`src/rtl/data_bus_arbiter.sv`:
```
// Round-robin arbiter sharing one data-memory port between two single-access
// requesters, with alignment check on grant and a no-ack watchdog.

// Per-requester response register: done/err pulse plus held read data.
module dba_rsp #(
   parameter int DATA_WIDTH = 32
) (
   input  logic                  clk,
   input  logic                  rst,
   input  logic                  fire,
   input  logic                  fail,
   input  logic [DATA_WIDTH-1:0] data,
   output logic                  done,
   output logic                  err,
   output logic [DATA_WIDTH-1:0] rdata
);
   always_ff @(posedge clk or posedge rst) begin
      if (rst) begin
         done  <= 1'b0;
         err   <= 1'b0;
         rdata <= '0;
      end else begin
         done <= fire;
         err  <= fire & fail;
         if (fire) rdata <= fail ? '0 : data;
      end
   end
endmodule

module data_bus_arbiter #(
   parameter int ADDR_WIDTH = 32,
   parameter int DATA_WIDTH = 32,
   parameter int TIMEOUT    = 16
) (
   input  logic                  clk,
   input  logic                  rst,
   input  logic                  m0_req,
   input  logic                  m0_we,
   input  logic [1:0]            m0_size,
   input  logic [ADDR_WIDTH-1:0] m0_addr,
   input  logic [DATA_WIDTH-1:0] m0_wdata,
   output logic [DATA_WIDTH-1:0] m0_rdata,
   output logic                  m0_done,
   output logic                  m0_err,
   input  logic                  m1_req,
   input  logic                  m1_we,
   input  logic [1:0]            m1_size,
   input  logic [ADDR_WIDTH-1:0] m1_addr,
   input  logic [DATA_WIDTH-1:0] m1_wdata,
   output logic [DATA_WIDTH-1:0] m1_rdata,
   output logic                  m1_done,
   output logic                  m1_err,
   output logic                  mem_req,
   output logic                  mem_we,
   output logic [1:0]            mem_size,
   output logic [ADDR_WIDTH-1:0] mem_addr,
   output logic [DATA_WIDTH-1:0] mem_wdata,
   input  logic                  mem_ack,
   input  logic [DATA_WIDTH-1:0] mem_rdata,
   output logic                  busy,
   output logic                  owner
);
   localparam int NREQ = 2;

   typedef struct packed {
      logic                  we;
      logic [1:0]            size;
      logic [ADDR_WIDTH-1:0] addr;
      logic [DATA_WIDTH-1:0] wdata;
   } req_t;

   typedef enum logic {S_IDLE, S_BUSY} state_t;

   req_t [NREQ-1:0]                 rq;
   logic [NREQ-1:0]                 req_v, done_v, err_v, avail, fire;
   logic [NREQ-1:0][DATA_WIDTH-1:0] rdata_v;

   state_t                  state, state_n;
   logic [7:0]              cnt, cnt_n;
   logic                    last_grant;
   logic                    gnt, win, load, fail;
   logic [DATA_WIDTH-1:0]   rsp_data;

   assign rq[0]  = '{we: m0_we, size: m0_size, addr: m0_addr, wdata: m0_wdata};
   assign rq[1]  = '{we: m1_we, size: m1_size, addr: m1_addr, wdata: m1_wdata};
   assign req_v  = {m1_req, m0_req};
   // A requester in its done cycle may still hold req; keep it out of the race.
   assign avail  = req_v & ~done_v;

   function automatic logic misaligned(input logic [1:0] size, input logic [1:0] a);
      case (size)
         2'b00:   return 1'b0;
         2'b01:   return a[0];
         2'b10:   return |a;
         default: return 1'b1;
      endcase
   endfunction

   always_comb begin
      state_n  = state;
      cnt_n    = cnt;
      gnt      = 1'b0;
      win      = last_grant;
      load     = 1'b0;
      fire     = '0;
      fail     = 1'b0;
      rsp_data = '0;
      case (state)
         S_IDLE: begin
            if (|avail) begin
               gnt = 1'b1;
               win = (avail == 2'b11) ? ~last_grant : avail[1];
               if (misaligned(rq[win].size, rq[win].addr[1:0])) begin
                  fire[win] = 1'b1;
                  fail      = 1'b1;
               end else begin
                  load    = 1'b1;
                  cnt_n   = '0;
                  state_n = S_BUSY;
               end
            end
         end
         S_BUSY: begin
            // Ack takes priority over the watchdog in the final cycle.
            if (mem_ack) begin
               fire[owner] = 1'b1;
               rsp_data    = mem_we ? '0 : mem_rdata;
               state_n     = S_IDLE;
            end else if (cnt == 8'(TIMEOUT - 1)) begin
               fire[owner] = 1'b1;
               fail        = 1'b1;
               state_n     = S_IDLE;
            end else begin
               cnt_n = cnt + 8'd1;
            end
         end
         default: state_n = S_IDLE;
      endcase
   end

   always_ff @(posedge clk or posedge rst) begin
      if (rst) begin
         state      <= S_IDLE;
         cnt        <= '0;
         last_grant <= 1'b1;
         owner      <= 1'b0;
         mem_we     <= 1'b0;
         mem_size   <= '0;
         mem_addr   <= '0;
         mem_wdata  <= '0;
      end else begin
         state <= state_n;
         cnt   <= cnt_n;
         if (gnt) last_grant <= win;
         if (load) begin
            owner     <= win;
            mem_we    <= rq[win].we;
            mem_size  <= rq[win].size;
            mem_addr  <= rq[win].addr;
            mem_wdata <= rq[win].wdata;
         end
      end
   end

   assign mem_req = (state == S_BUSY);
   assign busy    = (state == S_BUSY);

   for (genvar i = 0; i < NREQ; i++) begin : g_rsp
      dba_rsp #(.DATA_WIDTH(DATA_WIDTH)) u_rsp (
         .clk   (clk),
         .rst   (rst),
         .fire  (fire[i]),
         .fail  (fail),
         .data  (rsp_data),
         .done  (done_v[i]),
         .err   (err_v[i]),
         .rdata (rdata_v[i])
      );
   end

   assign m0_done  = done_v[0];
   assign m0_err   = err_v[0];
   assign m0_rdata = rdata_v[0];
   assign m1_done  = done_v[1];
   assign m1_err   = err_v[1];
   assign m1_rdata = rdata_v[1];
endmodule
```
`config.mk`:
```
export PLATFORM = asap7
export DESIGN_NAME = data_bus_arbiter
export DESIGN_NICKNAME = d
export VERILOG_FILES = /design/src/rtl/data_bus_arbiter.sv
export SDC_FILE = /design/constraint.sdc
export NUM_CORES = 1
export LEC_CHECK = 0
export BUFFER_PORTS_ARGS = -buffer_cell BUFx4_ASAP7_75t_R
export CAP_MARGIN = 25
export CELL_PAD_IN_SITES_DETAIL_PLACEMENT = 0
export CELL_PAD_IN_SITES_GLOBAL_PLACEMENT = 2
export CORE_UTILIZATION = 29
export CORNER = BC
export DETAILED_ROUTE_END_ITERATION = 8
export GPL_TIMING_DRIVEN = 1
export PLACE_DENSITY = 0.86
export SLEW_MARGIN = 10
export SYNTH_ARGS = -nofsm -noshare
export SYNTH_HDL_FRONTEND = slang
export SYNTH_SLANG_ARGS = --single-unit
```
`constraint.sdc`:
```
# times in ps, capacitances in fF
create_clock -name clk -period 410 [get_ports clk]
set_input_delay 82 -clock clk [delete_from_list [all_inputs] [get_ports clk]]
set_output_delay 82 -clock clk [all_outputs]
set_load 5 [all_outputs]
```
# Word level (Yosys, flattened, before mapping)
# Index checks and enable logic that the tools add are counted.
word_totals:
  reg_bits: 146
  latchBits: 0
  mem_bits_rw: 0
  romBits: 0
  in_bits: 171
  out_inout_bits: 138
  elab_cells: 81
  mem_count: 0
classes:
  addsub: 1
  multipliers: 0
  div_mod_pow: 0
  order_cmp: 5
  n_eq_ne: 8
  shifts: 0
  n_mux: 41
  n_bitwise: 6
  reduce_logical: 6
ops:
  columns: ["cell", "count"]
  rows:
  - ["two-way mux 67 bit", 2]
  - ["two-way mux 66 bit", 2]
  - ["two-way mux 32 bit", 4]
  - ["two-way mux 8 bit", 4]
  - ["two-way mux 1 bit", 18]
  - ["one-hot mux 8 bit (2 select lines)", 1]
  - ["adder 8 x 1 -> 8 bit, second input constant", 1]
  - ["equality test 8 x 4 -> 1 bit, second input constant", 1]
  - ["two-way mux 2 bit", 4]
  - ["inequality test 2 bit, second input constant", 4]
  - ["< comparator 1 x 2 -> 1 bit, second input constant", 3]
  - ["equality test 2 bit, second input constant", 2]
  - ["one-hot mux 1 bit (2 select lines)", 2]
  - ["one-hot mux 2 bit (2 select lines)", 1]
  - ["AND reduction 4 bit", 1]
  - ["OR reduction 2 bit", 2]
  - ["one-hot mux 1 bit (3 select lines)", 1]
  - ["bitwise AND 1 bit", 2]
  - ["bitwise AND 2 bit", 1]
  - ["demux 1 bit (select 1 bit)", 2]
  - ["equality test 2 x 1 -> 1 bit, second input constant", 1]
  - ["greater-or-equal comparator 1 bit, second input constant", 2]
  - ["logical AND 1 bit", 2]
  - ["logical NOT 2 bit", 1]
  - ["2 further kinds", 3]

# Depth between registers and ports, before layout
# Gate-level depths: netlist of the first run.
logic_depth:
  word_depth: 14
  depth_mapped: 9
  depth_no_buf: 7

# By module
# A second synthesis of the first run with hierarchy kept.
hier_totals:
  cells_unflattened: 882
  hier_area_um2: 130.112
modules_own_cells:
  columns: ["mod", "n_inst", "cells_each", "area_each_um2"]
  rows:
  - ["data_bus_arbiter", 1, 590, 75.612]
  - ["dba_rsp", 2, 146, 27.250]

# Least setup slack after synthesis of the first run
# Ideal clock, no wire load.
synth_path:
  path_kind: "input-to-reg"
  from: "input port m1_req"
  to: "register g_rsp[1].u_rsp.rdata[10]"
  t_arrival_ps: 228.7
  required_time_ps: 395.2
  slack_ps: 166.5
  stages: 8
  path_buffers: 1
  path_cell_list: "AND2x2 OA21x2 NAND3x1 OA22x2 INVx3 BUFx3 AND3x1 AO21x1"
synth_between:
  elab_chain_cells: 13
synth_rtl:
  columns: ["item", "line_no", "text"]
  rows:
  - ["start: declaration", "45", "input logic m1_req,"]
  - ["bitwise AND 2 bit *", "88", "assign avail = req_v & ~done_v;"]
  - ["equality test 2 bit", "112", "win = (avail == 2'b11) ? ~last_grant : avail[1];"]
  - ["two-way mux 1 bit", "112", null]
  - ["two-way mux 66 bit (implied by the code) (2 in series)", "113", "if (misaligned(rq[win].size, rq[win].addr[1:0])) begin"]
  - ["equality test 2 bit (tied with other cells)", "91", "case (size)"]
  - ["one-hot mux 1 bit (3 select lines)", "91", null]
  - ["two-way mux 1 bit", "110", "if (|avail) begin"]
  - ["two-way mux 1 bit", "108", "case (state)"]
  - ["two-way mux 1 bit", "113", null]
  - ["two-way mux 1 bit", "110", null]
  - ["one-hot mux 1 bit (2 select lines)", "108", null]
  - ["two-way mux 32 bit", "25", "if (fire) rdata <= fail ? '0 : data;"]
  - ["end signal: assignment", "25", null]
  - ["end: declaration", "15", "output logic [DATA_WIDTH-1:0] rdata"]
# Mark *: on every way between the ends. The rest lies on a longest branch, timed or not. The select of a mux whose other input is x is not followed.
# A chain may end at the register's enable or synchronous reset.

# Final worst setup path of the first run
layout_path:
  from: "register cnt[0]"
  to: "register g_rsp[0].u_rsp.err"
layout_between:
  elab_chain_cells: 5
layout_rtl:
  columns: ["item", "line_no", "text"]
  rows:
  - ["start: declaration", "79", "logic [7:0] cnt, cnt_n;"]
  - ["start signal: assignment", "153", "cnt <= cnt_n;"]
  - ["equality test 8 x 4 -> 1 bit *", "129", "end else if (cnt == 8'(TIMEOUT - 1)) begin"]
  - ["two-way mux 2 bit or two-way mux 1 bit (tied branches)", "129", null]
  - ["two-way mux 2 bit or two-way mux 1 bit (tied branches)", "125", "if (mem_ack) begin"]
  - ["one-hot mux 2 bit (2 select lines) or one-hot mux 1 bit (2 select lines) (tied branches)", "108", null]
  - ["bitwise AND 1 bit *", "24", "err <= fire & fail;"]
  - ["end signal: assignment", "24", null]
  - ["end: declaration", "14", "output logic err,"]
# Mark *: on every way between the ends. The rest lies on a longest branch, timed or not.

==> flow_results.xml, run 1 <==
<?xml version="1.0" encoding="UTF-8"?>
<metrics>
  <group name="run_status">
    <metric name="status" unit="">completed</metric>
  </group>
  <group name="synthesis">
    <metric name="netlist-cell-type-count" unit="">33</metric>
    <metric name="ys_dominant_reg_cell" unit="">DFFASRHQNx1_ASAP7_75t_R</metric>
    <metric name="synthMostInstantiatedCell" unit="">INVx1_ASAP7_75t_R</metric>
    <metric name="post_synth_instance_area" unit="sq um">116</metric>
    <metric name="synth-seq-area-share" unit="%">47.7</metric>
    <metric name="yosys-top-cells-count" unit="">INVx1_ASAP7_75t_R, DFFASRHQNx1_ASAP7_75t_R, NAND2x1_ASAP7_75t_R</metric>
    <metric name="synth.largest_area_cell" unit="">DFFASRHQNx1_ASAP7_75t_R</metric>
    <metric name="syn_inst" unit="">862</metric>
    <metric name="synth-seq-cells" unit="">146</metric>
    <metric name="synthTopCellsByArea" unit="">DFFASRHQNx1_ASAP7_75t_R, NAND2x1_ASAP7_75t_R, AOI21x1_ASAP7_75t_R</metric>
    <metric name="synth_largest_type_area_fraction" unit="%">47.7</metric>
    <metric name="syn-mean-instance-area" unit="sq um">0.135</metric>
    <metric name="ys_async_sr_fraction" unit="%">100</metric>
    <metric name="yosys_warning_count" unit="">1</metric>
  </group>
  <group name="clock_network">
    <metric name="cts.repair.resized" unit="">0</metric>
    <metric name="clockBufferDepth" unit="">2</metric>
    <metric name="clk_pin_slew" unit="ps">14</metric>
    <metric name="htreeDepth" unit="">4</metric>
    <metric name="tritoncts_sinks" unit="">146</metric>
    <metric name="tritoncts" unit="">built</metric>
    <metric name="cts_hold_buffers" unit="">0</metric>
    <metric name="setup_buffers_after_cts" unit="">0</metric>
    <metric name="root_buffer" unit="">BUFx4_ASAP7_75t_R</metric>
    <metric name="tritoncts.num_buffers" unit="">17</metric>
    <metric name="clock_insertion_delay_at_the_later_pin_of_the_skew_report" unit="ps">64</metric>
  </group>
  <group name="sta">
    <metric name="min_period_over_period" unit="%">81.1</metric>
    <metric name="post-route-worst-setup-slack" unit="ps">77.5</metric>
    <metric name="clock-skew-final" unit="ps">4.98</metric>
    <metric name="final.setup.tns" unit="ps">0</metric>
    <metric name="timing.final.hold_violations" unit="">0</metric>
    <metric name="hold-worst-slack" unit="ps">34.8</metric>
    <metric name="fmax" unit="MHz">3010</metric>
    <metric name="worstMarginPinSlew" unit="ps">196</metric>
    <metric name="timing.final.max_slew_violations" unit="">0</metric>
    <metric name="post-route-min-period" unit="ps">332</metric>
    <metric name="grt_setup_unrepaired" unit="">no</metric>
    <metric name="slew-limit-headroom" unit="%">38.6</metric>
    <metric name="report.final.setup_viol" unit="">0</metric>
  </group>
  <group name="setup_path">
    <metric name="cp.buffers_inverters" unit="">1</metric>
    <metric name="critical_path.reg2reg.startpoint" unit="">cnt[0]</metric>
    <metric name="critical_path_required" unit="ps">458</metric>
    <metric name="cp-end-kind" unit="">flop</metric>
    <metric name="worst_path_dominant_cell_family" unit="">compound AO/OA/AOI/OAI gates</metric>
    <metric name="rrSetupSlack" unit="ps">78</metric>
    <metric name="timing.setup.critical_path_class" unit="">reg2reg</metric>
    <metric name="timing.reg2reg.worst_path_depth" unit="">5</metric>
    <metric name="crit_fanout" unit="">34</metric>
    <metric name="timing.critical_path.cells" unit="">OR4x1, OA31x2, OA33x2, INVx4, OA21x2</metric>
    <metric name="critical_path.reg2reg.endpoint" unit="">g_rsp[0].u_rsp.err</metric>
    <metric name="worst_setup_path_start_kind" unit="">flop</metric>
    <metric name="arrival" unit="ps">380</metric>
    <metric name="cell_with_the_biggest_individual_delay_on_the_critical_path" unit="">DFFASRHQNx1_ASAP7_75t_R</metric>
    <metric name="max_stage_delay" unit="ps">68</metric>
  </group>
  <group name="die">
    <metric name="floorplan.io_pins" unit="">309</metric>
    <metric name="floorplan.core_area" unit="sq um">394</metric>
    <metric name="dieWidth" unit="um">22.0</metric>
    <metric name="floorplan_die_area" unit="sq um">484</metric>
    <metric name="rows" unit="">73</metric>
    <metric name="die_y" unit="um">22.0</metric>
    <metric name="initial_core_util" unit="%">29.5</metric>
  </group>
  <group name="placed_design">
    <metric name="placement.cell_area" unit="sq um">154</metric>
    <metric name="globalplace.congestion" unit="">0.546</metric>
    <metric name="detailedPlace.worstSlack" unit="ps">103</metric>
    <metric name="place_hpwl" unit="um">2420</metric>
    <metric name="buffer_ports.inserted" unit="">308</metric>
  </group>
  <group name="pwr">
    <metric name="power.share.switching" unit="%">45.8</metric>
    <metric name="power.share.sequential" unit="%">29.4</metric>
    <metric name="ir_drop" unit="mV">6.31</metric>
    <metric name="power.internal" unit="mW">1.71</metric>
    <metric name="leakage_power" unit="nW">84.6</metric>
    <metric name="power.share.clock" unit="%">17.0</metric>
    <metric name="netSwitchingPower" unit="mW">1.44</metric>
    <metric name="cellPowerDensity" unit="mW/mm^2">19800</metric>
    <metric name="power.combinational.fraction" unit="%">53.6</metric>
  </group>
  <group name="detailed_routing">
    <metric name="viasPerCell" unit="">6.44</metric>
    <metric name="drt_wl_total" unit="um">3280</metric>
    <metric name="drtPass1Iterations" unit="">4</metric>
    <metric name="drc_violation_count_after_routing" unit="">0</metric>
    <metric name="drtIter0Drc" unit="">152</metric>
    <metric name="avgRoutedWirePerCell" unit="um">2.28</metric>
    <metric name="drt.antenna.violating_nets" unit="">0</metric>
    <metric name="vias_after_detailed_routing" unit="">9254</metric>
  </group>
  <group name="cells_and_area">
    <metric name="final.fill_count" unit="">2018</metric>
    <metric name="summed_area_of_non_filler_cells_in_the_final_layout" unit="sq um">159</metric>
    <metric name="flow.area_growth_from_synthesis" unit="%">37.4</metric>
    <metric name="drive_above_1_share" unit="%">29.0</metric>
    <metric name="number_of_inserted_diodes" unit="">0</metric>
    <metric name="nets" unit="">1449</metric>
  </group>
  <group name="hold_path">
    <metric name="hold_path_class" unit="">in2async</metric>
  </group>
  <group name="grt">
    <metric name="grt.total_usage" unit="%">8.26</metric>
    <metric name="globalRoute.totalOverflow" unit="">0</metric>
    <metric name="grt_pass1_vias" unit="">8809</metric>
    <metric name="pin_count_of_the_biggest_net_entering_global_routing" unit="">71</metric>
    <metric name="grt_pass1_wl" unit="um">4990</metric>
  </group>
  <group name="run">
    <metric name="max-cap-violations" unit="">0</metric>
  </group>
</metrics>
## stage by stage
step	cells	util, %	power [mW]
4_1_cts	1437	40.5	3.18
5_1_grt	1437	40.5	3.27
3_5_place_dp	1405	39.1	2.64
3_3_place_gp	1405	39.1	2.63
6_report	1437	40.5	3.15
2_1_floorplan	1007	-	2.16
## state kept, by name, indices dropped and copies added, names as in the netlist, 2 cells and up
register and count:
cnt 8, g_rsp.u_rsp.done 2, g_rsp.u_rsp.err 2, g_rsp.u_rsp.rdata 64, mem_addr 32, mem_size 2, mem_wdata 32
## power groups by stage
stage          logic, mW  clock network, mW  registers, mW
2_1_floorplan       1.26                  0          0.901
3_3_place_gp        1.70                  0          0.935
3_5_place_dp        1.70                  0          0.936
4_1_cts             1.70              0.547          0.927
5_1_grt             1.77              0.562          0.938
6_report            1.69              0.537          0.925
## per-layer routing
| metal | wire, um | GRT usage, % |
|---|---|---|
| M3 | 1400 | 14.5 |
| M6 | 0 | 0 |
| M7 | 0 | 0 |
| M2 | 1230 | 18.2 |
| M5 | 169 | 2.89 |
| M4 | 483 | 5.48 |
## final cells by class
cell class	instances	area, sq um	share of cell area (%)
inverters	180	7.99	5.01
clock buffers	20	4.01	2.51
well taps	146	4.26	2.67
repair buffers	320	32.7	20.5
flip-flops and latches	146	55.3	34.7
tie cells	146	6.39	4.01
multi-input cells	467	47.2	29.6
clock inverters	12	1.56	0.979
## how the worst max path moves through the flow
stage	startpoint	slack [ps]	cells past startpoint	to
floorplan	rst	136	1	last_grant
global placement	m1_req	99	6	g_rsp[0].u_rsp.err
detailed placement	m1_req	103	6	g_rsp[0].u_rsp.err
CTS	cnt[0]	103	5	g_rsp[0].u_rsp.err
global route	cnt[0]	72	5	g_rsp[0].u_rsp.err
finish	cnt[0]	78	5	g_rsp[0].u_rsp.err
## logic make-up after synthesis
kind of cell | count (synthesis) | share of synthesized area, %
other | 1 | 0.0377
DFF | 146 | 47.7
and+or+nand+nor | 309 | 25.4
buffers and inverters | 248 | 11.7
AOI/OAI and AO/OA | 158 | 15.2
## worst register-to-register path, stage by stage, from the launching register on
cell,delay (ps)
DFFASRHQNx1_ASAP7_75t_R,68
OR4x1_ASAP7_75t_R,46
OA31x2_ASAP7_75t_R,20
OA33x2_ASAP7_75t_R,55
INVx4_ASAP7_75t_R,70
OA21x2_ASAP7_75t_R,56
## placed cells by master, fill, tap and decap left out, types with 40 or more instances in the layout
master / instances
AOI21x1_ASAP7_75t_R: 70
AND5x1_ASAP7_75t_R: 67
TIEHIx1_ASAP7_75t_R: 146
OAI21x1_ASAP7_75t_R: 40
DFFASRHQNx1_ASAP7_75t_R: 146
OR3x1_ASAP7_75t_R: 42
INVx1_ASAP7_75t_R: 176
BUFx4_ASAP7_75t_R: 309
NAND2x1_ASAP7_75t_R: 143
(Power assumes the default switching activity.)
==> inputs of run 2 (changes only) <==
--- a/config.mk
+++ b/config.mk
@@ -5,15 +5,16 @@
 export SDC_FILE = /design/constraint.sdc
 export NUM_CORES = 1
 export LEC_CHECK = 0
+export ABC_AREA = 1
 export BUFFER_PORTS_ARGS = -buffer_cell BUFx4_ASAP7_75t_R
 export CAP_MARGIN = 25
 export CELL_PAD_IN_SITES_DETAIL_PLACEMENT = 0
 export CELL_PAD_IN_SITES_GLOBAL_PLACEMENT = 2
-export CORE_UTILIZATION = 29
+export CORE_UTILIZATION = 30
 export CORNER = BC
 export DETAILED_ROUTE_END_ITERATION = 8
 export GPL_TIMING_DRIVEN = 1
-export PLACE_DENSITY = 0.86
+export PLACE_DENSITY = 0.87
 export SLEW_MARGIN = 10
 export SYNTH_ARGS = -nofsm -noshare
 export SYNTH_HDL_FRONTEND = slang
==> constraint.sdc (replaced) <==
# times in ps, capacitances in fF
create_clock -name clk -period 280 [get_ports clk]
set_input_delay 56 -clock clk [delete_from_list [all_inputs] [get_ports clk]]
set_output_delay 56 -clock clk [all_outputs]
set_load 5 [all_outputs]
==> run 2 against run 1 <==
- global-route usage decreased by 0.65 points
- worst setup slack lost 30 ps
- flip-flop and latch count did not move
- clock skew decreased by 1.4 ps
- routed wire length decreased by 6.3%
- die area grew 4.6%
- fmax rose by 43%
- sequential power increased by 36%
- combinational power rose by 89%
- synthesized area is 8.7% higher
==> flow_results.xml, run 2 <==
<?xml version="1.0" encoding="UTF-8"?>
<metrics>
  <group name="pwr">
    <metric name="power.combinational.fraction" unit="%">60.9</metric>
    <metric name="power.share.clock" unit="%">15.2</metric>
    <metric name="power.share.sequential" unit="%">23.9</metric>
    <metric name="power.share.switching" unit="%">47.3</metric>
    <metric name="post-layout-total-power" unit="mW">5.26</metric>
    <metric name="netSwitchingPower" unit="mW">2.49</metric>
    <metric name="leakage_power" unit="nW">88.1</metric>
    <metric name="power.internal" unit="mW">2.77</metric>
    <metric name="ir_drop" unit="mV">7.89</metric>
    <metric name="cellPowerDensity" unit="mW/mm^2">30500</metric>
  </group>
  <group name="synthesis">
    <metric name="synth_largest_type_area_fraction" unit="%">43.9</metric>
    <metric name="ys_dominant_reg_cell" unit="">DFFASRHQNx1_ASAP7_75t_R</metric>
    <metric name="yosys-top-cells-count" unit="">OAI21x1_ASAP7_75t_R, INVx1_ASAP7_75t_R, NAND2x1_ASAP7_75t_R</metric>
    <metric name="ys_async_sr_fraction" unit="%">100</metric>
    <metric name="netlist-cell-type-count" unit="">24</metric>
    <metric name="syn_inst" unit="">970</metric>
    <metric name="syn-mean-instance-area" unit="sq um">0.130</metric>
    <metric name="synth-seq-area-share" unit="%">43.9</metric>
    <metric name="synthMostInstantiatedCell" unit="">OAI21x1_ASAP7_75t_R</metric>
    <metric name="synth-seq-cells" unit="">146</metric>
    <metric name="yosys_warning_count" unit="">1</metric>
    <metric name="post_synth_instance_area" unit="sq um">126</metric>
    <metric name="synthTopCellsByArea" unit="">DFFASRHQNx1_ASAP7_75t_R, OAI21x1_ASAP7_75t_R, NAND2x1_ASAP7_75t_R</metric>
    <metric name="synth.largest_area_cell" unit="">DFFASRHQNx1_ASAP7_75t_R</metric>
  </group>
  <group name="grt">
    <metric name="grt_pass1_wl" unit="um">4820</metric>
    <metric name="globalRoute.totalOverflow" unit="">0</metric>
    <metric name="grt.total_usage" unit="%">7.61</metric>
    <metric name="grt_pass1_vias" unit="">8859</metric>
    <metric name="gr-usage-m4" unit="%">5.37</metric>
    <metric name="use_m2" unit="%">17.3</metric>
    <metric name="global_route.usage.m3" unit="%">12.5</metric>
    <metric name="top_usage_layer" unit="">M2</metric>
    <metric name="pin_count_of_the_biggest_net_entering_global_routing" unit="">46</metric>
  </group>
  <group name="detailed_routing">
    <metric name="drt_wl_total" unit="um">3070</metric>
    <metric name="drtPass1Iterations" unit="">3</metric>
    <metric name="vias_after_detailed_routing" unit="">9173</metric>
    <metric name="drt.antenna.violating_nets" unit="">0</metric>
    <metric name="drc_violation_count_after_routing" unit="">0</metric>
    <metric name="viasPerCell" unit="">5.81</metric>
    <metric name="drtIter0Drc" unit="">96</metric>
    <metric name="avgRoutedWirePerCell" unit="um">1.95</metric>
  </group>
  <group name="cells_and_area">
    <metric name="commonest_non_fill_non_tap_cell_in_the_layout" unit="">BUFx4_ASAP7_75t_R</metric>
    <metric name="number_of_inserted_diodes" unit="">0</metric>
    <metric name="fin_cells" unit="">1580</metric>
    <metric name="max_flop_register" unit="">g_rsp.u_rsp.rdata</metric>
    <metric name="largest_reg_flops" unit="">64</metric>
    <metric name="layout_common_cells" unit="">BUFx4_ASAP7_75t_R, OAI21x1_ASAP7_75t_R, INVx1_ASAP7_75t_R</metric>
    <metric name="nets" unit="">1591</metric>
    <metric name="summed_area_of_non_filler_cells_in_the_final_layout" unit="sq um">172</metric>
    <metric name="biggestRegsByFlops" unit="">g_rsp.u_rsp.rdata x64, mem_addr x32, mem_wdata x32</metric>
    <metric name="drive_above_1_share" unit="%">29.7</metric>
    <metric name="flow.area_growth_from_synthesis" unit="%">36.6</metric>
  </group>
  <group name="clock_network">
    <metric name="cts.repair.resized" unit="">0</metric>
    <metric name="clock_insertion_delay_at_the_later_pin_of_the_skew_report" unit="ps">64</metric>
    <metric name="clk_pin_slew" unit="ps">12</metric>
    <metric name="clockBufferDepth" unit="">2</metric>
    <metric name="setup_buffers_after_cts" unit="">0</metric>
    <metric name="tritoncts_sinks" unit="">146</metric>
    <metric name="root_buffer" unit="">BUFx4_ASAP7_75t_R</metric>
    <metric name="tritoncts.num_buffers" unit="">17</metric>
    <metric name="htreeDepth" unit="">4</metric>
    <metric name="tritoncts" unit="">built</metric>
    <metric name="cts_hold_buffers" unit="">0</metric>
  </group>
  <group name="setup_path">
    <metric name="cp-end-kind" unit="">flop</metric>
    <metric name="worst_setup_path_startpoint" unit="">g_rsp[1].u_rsp.done</metric>
    <metric name="arrival" unit="ps">280</metric>
    <metric name="critical_path_required" unit="ps">328</metric>
    <metric name="crit_fanout" unit="">45</metric>
    <metric name="critical_path.reg2reg.startpoint" unit="">g_rsp[1].u_rsp.done</metric>
    <metric name="worst_setup_path_start_kind" unit="">flop</metric>
    <metric name="timing.setup.critical_path_class" unit="">reg2reg</metric>
  </group>
  <group name="sta">
    <metric name="timing.final.max_slew_violations" unit="">0</metric>
    <metric name="timing.final.hold_violations" unit="">0</metric>
    <metric name="final.setup.tns" unit="ps">0</metric>
    <metric name="worstMarginPinSlew" unit="ps">124</metric>
    <metric name="clock-skew-final" unit="ps">3.61</metric>
    <metric name="grt_setup_unrepaired" unit="">no</metric>
    <metric name="post-route-min-period" unit="ps">232</metric>
    <metric name="fmax" unit="MHz">4300</metric>
    <metric name="slew-limit-headroom" unit="%">61.2</metric>
    <metric name="min_period_over_period" unit="%">83.0</metric>
    <metric name="report.final.setup_viol" unit="">0</metric>
  </group>
  <group name="hold_path">
    <metric name="hold_path_class" unit="">in2reg</metric>
    <metric name="min-delay-start" unit="">m0_wdata[18]</metric>
  </group>
  <group name="placed_design">
    <metric name="buffer_ports.inserted" unit="">308</metric>
    <metric name="globalplace.congestion" unit="">0.540</metric>
    <metric name="place_hpwl" unit="um">2480</metric>
    <metric name="number_of_instances_in_the_placed_design" unit="">1551</metric>
    <metric name="placement.cell_area" unit="sq um">167</metric>
  </group>
  <group name="run">
    <metric name="max-cap-violations" unit="">0</metric>
  </group>
  <group name="die">
    <metric name="initial_core_util" unit="%">30.4</metric>
    <metric name="rows" unit="">75</metric>
    <metric name="floorplan_die_area" unit="sq um">507</metric>
    <metric name="floorplan.core_area" unit="sq um">414</metric>
    <metric name="dieWidth" unit="um">22.5</metric>
    <metric name="floorplan.io_pins" unit="">309</metric>
    <metric name="die_y" unit="um">22.5</metric>
  </group>
  <group name="run_status">
    <metric name="status" unit="">completed</metric>
  </group>
</metrics>
==> run 2: changes by cell type in the layout (fill, tap and decap cells not counted), sizes merged, moves of 30 or more <==
cell	before	now
AND5	67	0
OAI21	40	270
AOI21	70	8
AND3	37	6
AND2	5	35
AO21	37	1
INV	190	256
OR3	42	0
==> run 2: layout make-up <==
cell class	count	area, sq um
flip-flops and latches	146	55.3
well taps	150	4.37
inverters	254	11.2
repair buffers	340	35.3
multi-input cells	515	54.6
tie cells	146	6.39
clock buffers	27	5.04
clock inverters	2	0.160
fillers	2200	242
==> run 2: per-stage QoR <==
| stage | hold slack (ps) | util, % | setup WS [ps] |
|---|---|---|---|
| finish | 10.4 | 41.6 | 47.7 |
| global route | 5.17 | 41.6 | 43.3 |
| CTS | 6.55 | 41.6 | 53.7 |
| detailed placement | 38.2 | 40.4 | 43.0 |
| global placement | 37.7 | 40.4 | 45.1 |
| floorplan | 36.8 | - | 31.6 |
==> run 2: worst paths after layout <==
path	slack, ps	endpoint	cells past startpoint
max	48	mem_addr[22]	8
min	10	mem_wdata[18]	3
max reg2reg	48	mem_addr[22]	8
min reg2reg	38	g_rsp[0].u_rsp.rdata[20]	1
max in group asynchronous	179	mem_addr[22]	3
min in group asynchronous	13	mem_wdata[5]	2
==> run 2: kinds of logic (layout without fill, tap and decap cells) <==
| kind of cell | Yosys count | in the layout | share of synthesized area, % |
|---|---|---|---|
| AO/OA/AOI/OAI | 284 | 284 | 26.2 |
| XOR/XNOR | 2 | 2 | 0.254 |
| buffers and inverters | 308 | 623 | 12.8 |
| flip-flops | 146 | 146 | 43.9 |
| other | 1 | 146 | 0.0347 |
| AND/OR/NAND/NOR | 229 | 229 | 16.8 |
==> run 2: power groups by stage <==
stage                     Clock [mW]  Sequential, mW  Combinational, mW
after global routing           0.841            1.27               3.36
after CTS                      0.813            1.26               3.24
after floorplan                    0            1.26               2.42
final                          0.799            1.26               3.20
after global placement             0            1.27               3.22
after detailed placement           0            1.28               3.23
==> run 2: layer usage <==
metal / up-vias / routed length [um]
M7: - / 0
M3: 547 / 1250
M5: 0 / 157
M1: 3663 / -
M2: 4822 / 1230
M4: 141 / 442
M6: 0 / 0
==> run 2: critical path, stage by stage, from the launching register on <==
cell and delay [ps]:
DFFASRHQNx1_ASAP7_75t_R 50, NAND2x1_ASAP7_75t_R 22, NAND2x1_ASAP7_75t_R 10, NAND2x1_ASAP7_75t_R 17, INVx2_ASAP7_75t_R 13, NAND3x2_ASAP7_75t_R 25
BUFx24_ASAP7_75t_R 29, NAND2x1_ASAP7_75t_R 16, OAI21x1_ASAP7_75t_R 8
==> inputs of run 3 (changes only) <==
==> constraint.sdc (replaced) <==
# times in ps, capacitances in fF
create_clock -name clk -period 190 [get_ports clk]
set_input_delay 38 -clock clk [delete_from_list [all_inputs] [get_ports clk]]
set_output_delay 38 -clock clk [all_outputs]
set_load 5 [all_outputs]
==> run 3 against run 2 <==
- the run now ends with negative setup slack unresolved
- non-clock buffer count is 275 higher
- first-iteration DRC count is 4.2% higher
- final area up 17%
- largest power group unchanged
- utilization rose by 7.0 points
- critical endpoint is now mem_addr[16]
==> flow_results.xml, run 3 (synthesized netlist as in run 2, its figures left out) <==
<?xml version="1.0" encoding="UTF-8"?>
<metrics>
  <group name="die">
    <metric name="dieWidth" unit="um">22.5</metric>
    <metric name="floorplan.io_pins" unit="">309</metric>
    <metric name="floorplan_die_area" unit="sq um">507</metric>
    <metric name="initial_core_util" unit="%">30.4</metric>
    <metric name="die_y" unit="um">22.5</metric>
    <metric name="floorplan.core_area" unit="sq um">414</metric>
    <metric name="rows" unit="">75</metric>
  </group>
  <group name="setup_path">
    <metric name="crit_fanout" unit="">9</metric>
    <metric name="worst_setup_path_start_kind" unit="">flop</metric>
    <metric name="arrival" unit="ps">252</metric>
    <metric name="critical_path_required" unit="ps">238</metric>
    <metric name="cp-end-kind" unit="">flop</metric>
    <metric name="timing.setup.critical_path_class" unit="">reg2reg</metric>
  </group>
  <group name="sta">
    <metric name="timing.final.max_slew_violations" unit="">0</metric>
    <metric name="report.final.setup_viol" unit="">130</metric>
    <metric name="fmax" unit="MHz">4920</metric>
    <metric name="post-route-worst-setup-slack" unit="ps">-13.2</metric>
    <metric name="post-route-min-period" unit="ps">203</metric>
    <metric name="slew-limit-headroom" unit="%">80.4</metric>
    <metric name="clock-skew-final" unit="ps">3.50</metric>
    <metric name="grt_setup_unrepaired" unit="">yes</metric>
    <metric name="min_period_over_period" unit="%">107</metric>
    <metric name="timing.final.hold_violations" unit="">0</metric>
    <metric name="worstMarginPinSlew" unit="ps">62.7</metric>
  </group>
  <group name="pwr">
    <metric name="power.internal" unit="mW">5.00</metric>
    <metric name="power.share.sequential" unit="%">20.5</metric>
    <metric name="leakage_power" unit="nW">116</metric>
    <metric name="netSwitchingPower" unit="mW">4.01</metric>
    <metric name="power.share.switching" unit="%">44.5</metric>
    <metric name="power.combinational.fraction" unit="%">66.1</metric>
    <metric name="post-layout-total-power" unit="mW">9.01</metric>
    <metric name="cellPowerDensity" unit="mW/mm^2">44700</metric>
    <metric name="ir_drop" unit="mV">11.8</metric>
    <metric name="power.share.clock" unit="%">13.4</metric>
  </group>
  <group name="cells_and_area">
    <metric name="largest_reg_flops" unit="">64</metric>
    <metric name="biggestRegsByFlops" unit="">g_rsp.u_rsp.rdata x64, mem_addr x32, mem_wdata x32</metric>
    <metric name="layout_common_cells" unit="">BUFx4_ASAP7_75t_R, OAI21x1_ASAP7_75t_R, INVx1_ASAP7_75t_R</metric>
    <metric name="final.fill_count" unit="">2135</metric>
    <metric name="max_flop_register" unit="">g_rsp.u_rsp.rdata</metric>
    <metric name="commonest_non_fill_non_tap_cell_in_the_layout" unit="">BUFx4_ASAP7_75t_R</metric>
    <metric name="summed_area_of_non_filler_cells_in_the_final_layout" unit="sq um">202</metric>
    <metric name="flow.area_growth_from_synthesis" unit="%">59.8</metric>
    <metric name="drive_above_1_share" unit="%">42.3</metric>
    <metric name="number_of_inserted_diodes" unit="">0</metric>
    <metric name="nets" unit="">1866</metric>
  </group>
  <group name="placed_design">
    <metric name="place_hpwl" unit="um">2650</metric>
    <metric name="globalplace.congestion" unit="">0.563</metric>
    <metric name="placement.cell_area" unit="sq um">175</metric>
    <metric name="buffer_ports.inserted" unit="">308</metric>
  </group>
  <group name="detailed_routing">
    <metric name="viasPerCell" unit="">5.71</metric>
    <metric name="drt_wl_total" unit="um">3520</metric>
    <metric name="drtPass1Iterations" unit="">4</metric>
    <metric name="drt.antenna.violating_nets" unit="">0</metric>
    <metric name="drc_violation_count_after_routing" unit="">0</metric>
    <metric name="drtIter0Drc" unit="">100</metric>
    <metric name="avgRoutedWirePerCell" unit="um">1.89</metric>
    <metric name="vias_after_detailed_routing" unit="">10600</metric>
  </group>
  <group name="run_status">
    <metric name="violated_checks" unit="">negative setup slack</metric>
    <metric name="status" unit="">finished, violations left</metric>
  </group>
  <group name="clock_network">
    <metric name="root_buffer" unit="">BUFx4_ASAP7_75t_R</metric>
    <metric name="tritoncts" unit="">built</metric>
    <metric name="clock_insertion_delay_at_the_later_pin_of_the_skew_report" unit="ps">64</metric>
    <metric name="clockBufferDepth" unit="">2</metric>
    <metric name="tritoncts_sinks" unit="">146</metric>
    <metric name="clk_pin_slew" unit="ps">12</metric>
    <metric name="htreeDepth" unit="">4</metric>
    <metric name="tritoncts.num_buffers" unit="">17</metric>
  </group>
  <group name="grt">
    <metric name="pin_count_of_the_biggest_net_entering_global_routing" unit="">36</metric>
    <metric name="grt_pass1_wl" unit="um">5500</metric>
    <metric name="globalRoute.totalOverflow" unit="">0</metric>
    <metric name="grt.total_usage" unit="%">8.63</metric>
    <metric name="grt_pass1_vias" unit="">10200</metric>
  </group>
  <group name="hold_path">
    <metric name="hold_path_class" unit="">in2reg</metric>
  </group>
  <group name="run">
    <metric name="max-cap-violations" unit="">0</metric>
  </group>
</metrics>
run 3: cell count changes in the layout (fill, tap and decap cells not counted), sizes merged:
cell  before  now
INV      256  259
BUF      367  642
run 3: final cells by class:
class / instances / area (sq um) / area share (%)
Timing Repair Buffer: 615 / 63.1 / 31.3
Inverter: 254 / 11.4 / 5.64
Tie cell: 146 / 6.39 / 3.17
Clock buffer: 27 / 4.99 / 2.47
Tap cell: 150 / 4.37 / 2.17
Clock inverter: 5 / 0.452 / 0.224
Multi-Input combinational cell: 515 / 55.6 / 27.6
Sequential cell: 146 / 55.3 / 27.5
run 3: what timing repair did:
item / in CTS / in global routing
cloned: 14 / 4
setup buffers: 14 / 12
pin swaps: 25 / 29
endpoints found under the hold margin: 113 / 4
setup endpoints to repair: 148 / 153
hold buffers: 158 / 4
resized for setup: 94 / 28
run 3: final timing paths:
| kind | start | end | slack, ps | cells after the start |
|---|---|---|---|---|
| worst max-delay path | g_rsp[0].u_rsp.done | mem_addr[16] | -13 | 9 |
| worst min-delay path | m0_wdata[20] | mem_wdata[20] | 4 | 4 |
| worst max register to register | g_rsp[0].u_rsp.done | mem_addr[16] | -13 | 9 |
| worst min register to register | g_rsp[0].u_rsp.rdata[10] | g_rsp[0].u_rsp.rdata[10] | 38 | 1 |
| max in group asynchronous | rst | g_rsp[0].u_rsp.rdata[19] | 102 | 6 |
| min in group asynchronous | rst | g_rsp[0].u_rsp.rdata[0] | 13 | 4 |
run 3: through the flow:
stage | utilization, % | setup WS [ps] | hold WS (ps) | instances | TNS, ps
6_report | 48.6 | -13.2 | 4.23 | 1858 | -1157
5_1_grt | 48.6 | -21.7 | 0.00467 | 1858 | -2261
4_1_cts | 47.9 | -9.95 | 0.170 | 1840 | -838
3_5_place_dp | 42.2 | -20.9 | 38.0 | 1622 | -2116
3_3_place_gp | 42.2 | -21.0 | 37.8 | 1622 | -2069
2_1_floorplan | - | -4.86 | 36.8 | 1115 | -281
run 3: power groups by stage:
| stage | logic (mW) | clock network, mW | registers [mW] |
|---|---|---|---|
| 4_1_cts | 5.80 | 1.22 | 1.85 |
| 3_3_place_gp | 5.21 | 0 | 1.88 |
| 3_5_place_dp | 5.22 | 0 | 1.88 |
| 5_1_grt | 6.21 | 1.27 | 1.87 |
| 2_1_floorplan | 3.58 | 0 | 1.86 |
| 6_report | 5.95 | 1.20 | 1.85 |
run 3: critical path, stage by stage (launching register included):
cell,delay (ps)
DFFASRHQNx1_ASAP7_75t_R,48
NAND2x2_ASAP7_75t_R,20
INVx2_ASAP7_75t_R,9
AND3x1_ASAP7_75t_R,16
NOR2x2_ASAP7_75t_R,12
BUFx6f_ASAP7_75t_R,19
BUFx12f_ASAP7_75t_R,18
BUFx3_ASAP7_75t_R,17
OAI21x1_ASAP7_75t_R,10
OAI21x1_ASAP7_75t_R,10
run 3: per-layer routing:
| layer | wire [um] | vias to the layer above | GRT usage (%) |
|---|---|---|---|
| M4 | 435 | 138 | 4.72 |
| M2 | 1360 | 5636 | 19.5 |
| M1 | - | 4215 | - |
| M7 | 0 | - | 0 |
| M5 | 125 | 3 | 2.49 |
| M3 | 1590 | 614 | 16.0 |
| M6 | 0 | 0 | 0 |
